`src/rtl/signal_pkg.sv`:
```
// signal_pkg: shared light encodings, phase enum and default phase timing
package signal_pkg;
  localparam logic [2:0] RED = 3'b001;
  localparam logic [2:0] YELLOW = 3'b010;
  localparam logic [2:0] GREEN = 3'b100;
  localparam int T_GREEN_MIN_DEF = 8;
  localparam int T_GREEN_MAX_DEF = 20;
  localparam int T_YELLOW_DEF = 3;
  localparam int T_ALLRED_DEF = 1;
  localparam int CW_DEF = 5;
  typedef enum logic [2:0] {A_GRN, A_YEL, AR1, B_GRN, B_YEL, AR2} phase_t;
  function automatic logic [2:0] head_a(input phase_t p);
    return p == A_GRN ? GREEN : p == A_YEL ? YELLOW : RED;
  endfunction
  function automatic logic [2:0] head_b(input phase_t p);
    return p == B_GRN ? GREEN : p == B_YEL ? YELLOW : RED;
  endfunction
endpackage

```
`src/rtl/phase_timer.sv`:
```
// phase_timer: saturating tick counter, cleared on phase change
module phase_timer #(
  parameter int CW = 5
) (
  input  logic          clk,
  input  logic          rst,
  input  logic          tick,
  input  logic          clr,
  output logic [CW-1:0] cnt
);
  // clear wins over counting; hold at all-ones instead of wrapping
  always_ff @(posedge clk or negedge rst)
    if (!rst) cnt <= '0;
    else if (clr) cnt <= '0;
    else if (tick && cnt != '1) cnt <= cnt + 1'b1;
endmodule

```
`src/rtl/intersection_scheduler.sv`:
```
// intersection_scheduler: two-road phase FSM with pedestrian latch and road A preempt
module intersection_scheduler
  import signal_pkg::*;
#(
  parameter int T_GREEN_MIN = T_GREEN_MIN_DEF,
  parameter int T_GREEN_MAX = T_GREEN_MAX_DEF,
  parameter int T_YELLOW = T_YELLOW_DEF,
  parameter int T_ALLRED = T_ALLRED_DEF,
  parameter int CW = CW_DEF
) (
  input  logic       clk,
  input  logic       rst,
  input  logic       tick,
  input  logic       req_b,
  input  logic       ped_bt,
  input  logic       emg,
  output logic [2:0] light_a,
  output logic [2:0] light_b,
  output logic       walk,
  output logic       ped_pend
);
  phase_t state, next;
  logic [CW-1:0] cnt;
  logic el_gmin, el_gmax, el_y, el_ar, demand;
  assign el_gmin = tick && cnt >= CW'(T_GREEN_MIN - 1);
  assign el_gmax = tick && cnt >= CW'(T_GREEN_MAX - 1);
  assign el_y = tick && cnt >= CW'(T_YELLOW - 1);
  assign el_ar = tick && cnt >= CW'(T_ALLRED - 1);
  assign demand = req_b | ped_pend;
  phase_timer #(.CW(CW)) u_timer (
    .clk (clk),
    .rst (rst),
    .tick(tick),
    .clr (next != state),
    .cnt (cnt)
  );
  // next phase; emg cuts AR1 and B green short but never yellow
  always_comb begin
    next = A_GRN;
    case (state)
      A_GRN: next = el_gmin && demand && !emg ? A_YEL : A_GRN;
      A_YEL: next = el_y ? AR1 : A_YEL;
      AR1:   next = emg ? A_GRN : el_ar ? B_GRN : AR1;
      B_GRN: next = emg || el_gmax || (el_gmin && !req_b) ? B_YEL : B_GRN;
      B_YEL: next = el_y ? AR2 : B_YEL;
      AR2:   next = el_ar ? A_GRN : AR2;
      default: next = A_GRN;
    endcase
  end
  // state, pedestrian latch and lights decoded from the next phase
  always_ff @(posedge clk or negedge rst)
    if (!rst) begin
      state <= A_GRN;
      ped_pend <= 1'b0;
      light_a <= GREEN;
      light_b <= RED;
      walk <= 1'b0;
    end else begin
      state <= next;
      ped_pend <= next == B_GRN && state != B_GRN ? 1'b0 :
                  ped_bt && state != B_GRN ? 1'b1 : ped_pend;
      light_a <= head_a(next);
      light_b <= head_b(next);
      walk <= next == B_GRN;
    end
endmodule

```
`config.mk`:
```
export PLATFORM = asap7
export DESIGN_NAME = intersection_scheduler
export DESIGN_NICKNAME = d
export VERILOG_FILES = /design/src/rtl/signal_pkg.sv /design/src/rtl/phase_timer.sv /design/src/rtl/intersection_scheduler.sv
export SDC_FILE = /design/constraint.sdc
export NUM_CORES = 1
export LEC_CHECK = 0
export BUFFER_PORTS_ARGS = -buffer_cell BUFx2_ASAP7_75t_R
export CORE_ASPECT_RATIO = 0.9
export CORE_MARGIN = 1.2
export CORE_UTILIZATION = 61
export CORNER = WC
export DETAILED_ROUTE_END_ITERATION = 6
export GPL_TIMING_DRIVEN = 0
export PLACE_DENSITY_LB_ADDON = 0.25
export SLEW_MARGIN = 10
export SYNTH_ARGS = -nofsm -noshare
export SYNTH_HDL_FRONTEND = slang
export SYNTH_SLANG_ARGS = --single-unit
```
`constraint.sdc`:
```
# times in ps, capacitances in fF
create_clock -name clk -period 672 [get_ports clk]
set_clock_uncertainty 20 [all_clocks]
set_input_delay 33.6 -clock clk [delete_from_list [all_inputs] [get_ports clk]]
set_output_delay 33.6 -clock clk [all_outputs]
set_load 0.5 [all_outputs]
```
==> reports/metrics.yaml <==
run:
  drv_cap: 0
synthesis:
  synth_ff_type: "DFFASRHQNx1"
  netlist_top_cells_count: "INVx1 (16), DFFASRHQNx1 (15), NAND2x1 (7)"
  async_reset_ff_share_pct: 100
  synth_top_area_share_pct: 40.5
  synth_most_common_cell: "INVx1"
  synthCells: 100
  yosysUniqueCellTypes: 30
  ys_seq_area_share_pct: 40.5
  syn-cell-area_um2: 14.0
  netlist.top_cell.by_area: "DFFASRHQNx1"
  yosys_warnings: 1
  synth.avg_cell_area_um2: 0.140
  ys_top_cells_by_area: "DFFASRHQNx1 (41%), INVx1 (5.0%), NAND2x1 (4.4%), BUFx6f (4.2%), AND3x1 (3.7%)"
  ys_seq_elements: 15
route:
  via_per_inst: 5.88
  routed_wl_um: 216
  dr.first_iter.drc_count: 18
  drt_first_pass_iters: 4
  wl_per_cell_um: 1.30
  drc_errors: 0
  dr_wl_m3_um: 104
  wirelength_m2_um: 80
  drtAntennaViolNets: 0
  dr_wl_m4_um: 25
  vias: 976
placed_design:
  place_congestion: 0.542
  dpl.hpwl_um: 169
  place_area_um2: 16.4
  io_buffer_count: 12
  place_ws_ps: 217
timing:
  setup_viol: 0
  period_share_pct: 69.2
  tightest_slew_ps: 102
  slew_headroom_pct: 68.2
  fmax_mhz: 2150
  fin_setup_tns_ps: 0
  finalWorstSetupSlack_ps: 207
  fin_crit_ps: 465
  slew_viol_final: 0
  rsz0062_at_grt: "false"
  hold_viol: 0
critical_path:
  reg2reg_slack_ps: 207
  cp.required_ps: 687
  cp_slowest_stage_delay_ps: 127
  reg2reg_to: "u_timer.cnt[4]"
  ff2ff_path_depth: 6
  path_cells: "INVx1 -> AND5x2 -> AO221x1 -> BUFx6f -> OR4x2 -> AND4x2"
  cp-end-kind: "flop"
  crit_fanout: 7
  r2r-start: "state[1]"
  cp_data_arrival_time_ps: 480
  slowest_stage: "DFFASRHQNx1"
  critical_path_class: "reg -> reg"
  critPathLaunchType: "flop"
clock_tree:
  cts-htree-levels: 1
  numCtsBuffers: 3
  cts.clk_slew.worst_paths_ps: 39
  clkSinkCount: 15
  clk_path_buf_depth: 2
  root_buffer: "BUFx2"
  clock_latency_ps: 62
  cts_tree: "done"
global_routing:
  grt_pass1_wl_um: 373
  grt_pass1_vias: 892
  overflow: 0
  grtUsageTotal_pct: 5.40
  grt_max_degree: 16
finish:
  n_fill_cell: 115
  design_area_um2: 17.0
  syn2layout_area_growth_pct: 21.4
  nNetsFinal: 141
  drive_above_1_share_pct: 40.3
  diodes: 0
floorplanning:
  pin_count: 14
  start_util_pct: 65.4
  std_cell_rows: 16
  coreArea_um2: 21.5
  dieArea_um2: 51.8
  dieWidth_um: 7.45
  die_y_um: 6.95
power_and_ir_drop:
  power.leakage_nw: 191
  vdd_ir_drop_max_mv: 2.06
  finalPower_mw: 0.0884
  cellPowerDensity_nw_per_um2: 5190
hold_path:
  min_from: "tick"
  min_to: "light_b[0]"
  hp-class: "in -> reg"
  whs_path_depth: 3
run_status:
  status: "finished clean"
## layout by cell type (no fill, tap or decap), drive strengths merged
| cell type | instances |
|---|---|
| BUF | 28 |
| INV | 17 |
| OAI21 | 1 |
| OR5 | 3 |
| AND4 | 5 |
| AO32 | 1 |
| OR3 | 3 |
| AND2 | 1 |
| AOI21 | 2 |
| XNOR2 | 2 |
| OR4 | 3 |
| NOR2 | 5 |
| NAND2 | 7 |
| AO21 | 1 |
| OA211 | 4 |
| AO221 | 1 |
| AND3 | 8 |
| AOI211 | 1 |
| OA21 | 4 |
| TIEHI | 15 |
| DFFASRHQN | 15 |
| OR2 | 3 |
| NOR3 | 3 |
| AND5 | 1 |
## cell type report
class,instances,area [um2],area share [%]
Multi-Input combinational cell,59,6.52,38.3
Inverter,17,0.802,4.71
Buffer,8,0.977,5.74
Tap cell,32,0.933,5.48
Clock buffer,4,0.292,1.71
Timing Repair Buffer,16,1.17,6.85
Sequential cell,15,5.69,33.4
Tie cell,15,0.656,3.85
## flip-flops by register name, summed over array words and instances, names as in the netlist
| register | flops |
|---|---|
| u_timer.cnt | 5 |
| state | 3 |
| light_a | 3 |
| light_b | 3 |
| ped_pend | 1 |
## worst max-delay path: cells and delay by family, from the launching register on
kind	cells	cell delay (ps)
buf+inv	2	83
compound gates	1	41
flops	1	127
simple gates	3	165
## power breakdown
part / leakage (nW) / internal (mW) / switching [mW] / total, mW
Clock: 3.77 / 0.00470 / 0.00617 / 0.0109
Sequential: 32.4 / 0.0254 / 0.00675 / 0.0322
Combinational: 155 / 0.0263 / 0.0189 / 0.0453
Total: 191 / 0.0564 / 0.0318 / 0.0884
## worst max path at each step
| stage | startpoint | slack [ps] | endpoint | depth (start not counted) |
|---|---|---|---|---|
| 2_1_floorplan | state[1] | 240 | u_timer.cnt[1] | 6 |
| 3_3_place_gp | state[1] | 220 | u_timer.cnt[4] | 6 |
| 3_5_place_dp | state[1] | 217 | u_timer.cnt[4] | 6 |
| 4_1_cts | state[1] | 212 | u_timer.cnt[4] | 6 |
| 5_1_grt | state[1] | 196 | u_timer.cnt[4] | 6 |
| 6_report | state[1] | 207 | u_timer.cnt[4] | 6 |
## stage by stage
step	std cells	hold WS, ps	utilization [%]
floorplan	114	-29.2	-
global placement	158	31.6	76.6
detailed placement	158	32.7	76.6
CTS	166	19.4	79.3
global route	166	18.6	79.3
finish	166	19.9	79.3
## kinds of logic (layout without fill, tap and decap cells)
kind of cell    after synthesis  in the layout  share of synthesized area (%)
flops                        15             15                           40.5
simple gates                 42             42                           31.7
xor+xnor                      2              2                           2.29
other cells                   1             15                          0.312
compound gates               15             15                           12.5
buf+inv                      25             45                           12.7
## per-layer routing
| metal | up-vias | share of wire, % | track usage, % |
|---|---|---|---|
| M5 | 0 | 2.3 | 2.10 |
| M2 | 512 | 37 | 12.2 |
| M1 | 392 | - | - |
| M7 | - | 0 | 0 |
| M3 | 67 | 48 | 10.7 |
| M6 | 0 | 0 | 0 |
| M4 | 5 | 12 | 1.32 |
## repair_timing
action,CTS,global route
resized for setup,0,0
endpoints found under the hold margin,16,0
hold buffers,4,0
setup buffers,0,0
Note: power is estimated with default switching activity, not from simulation.
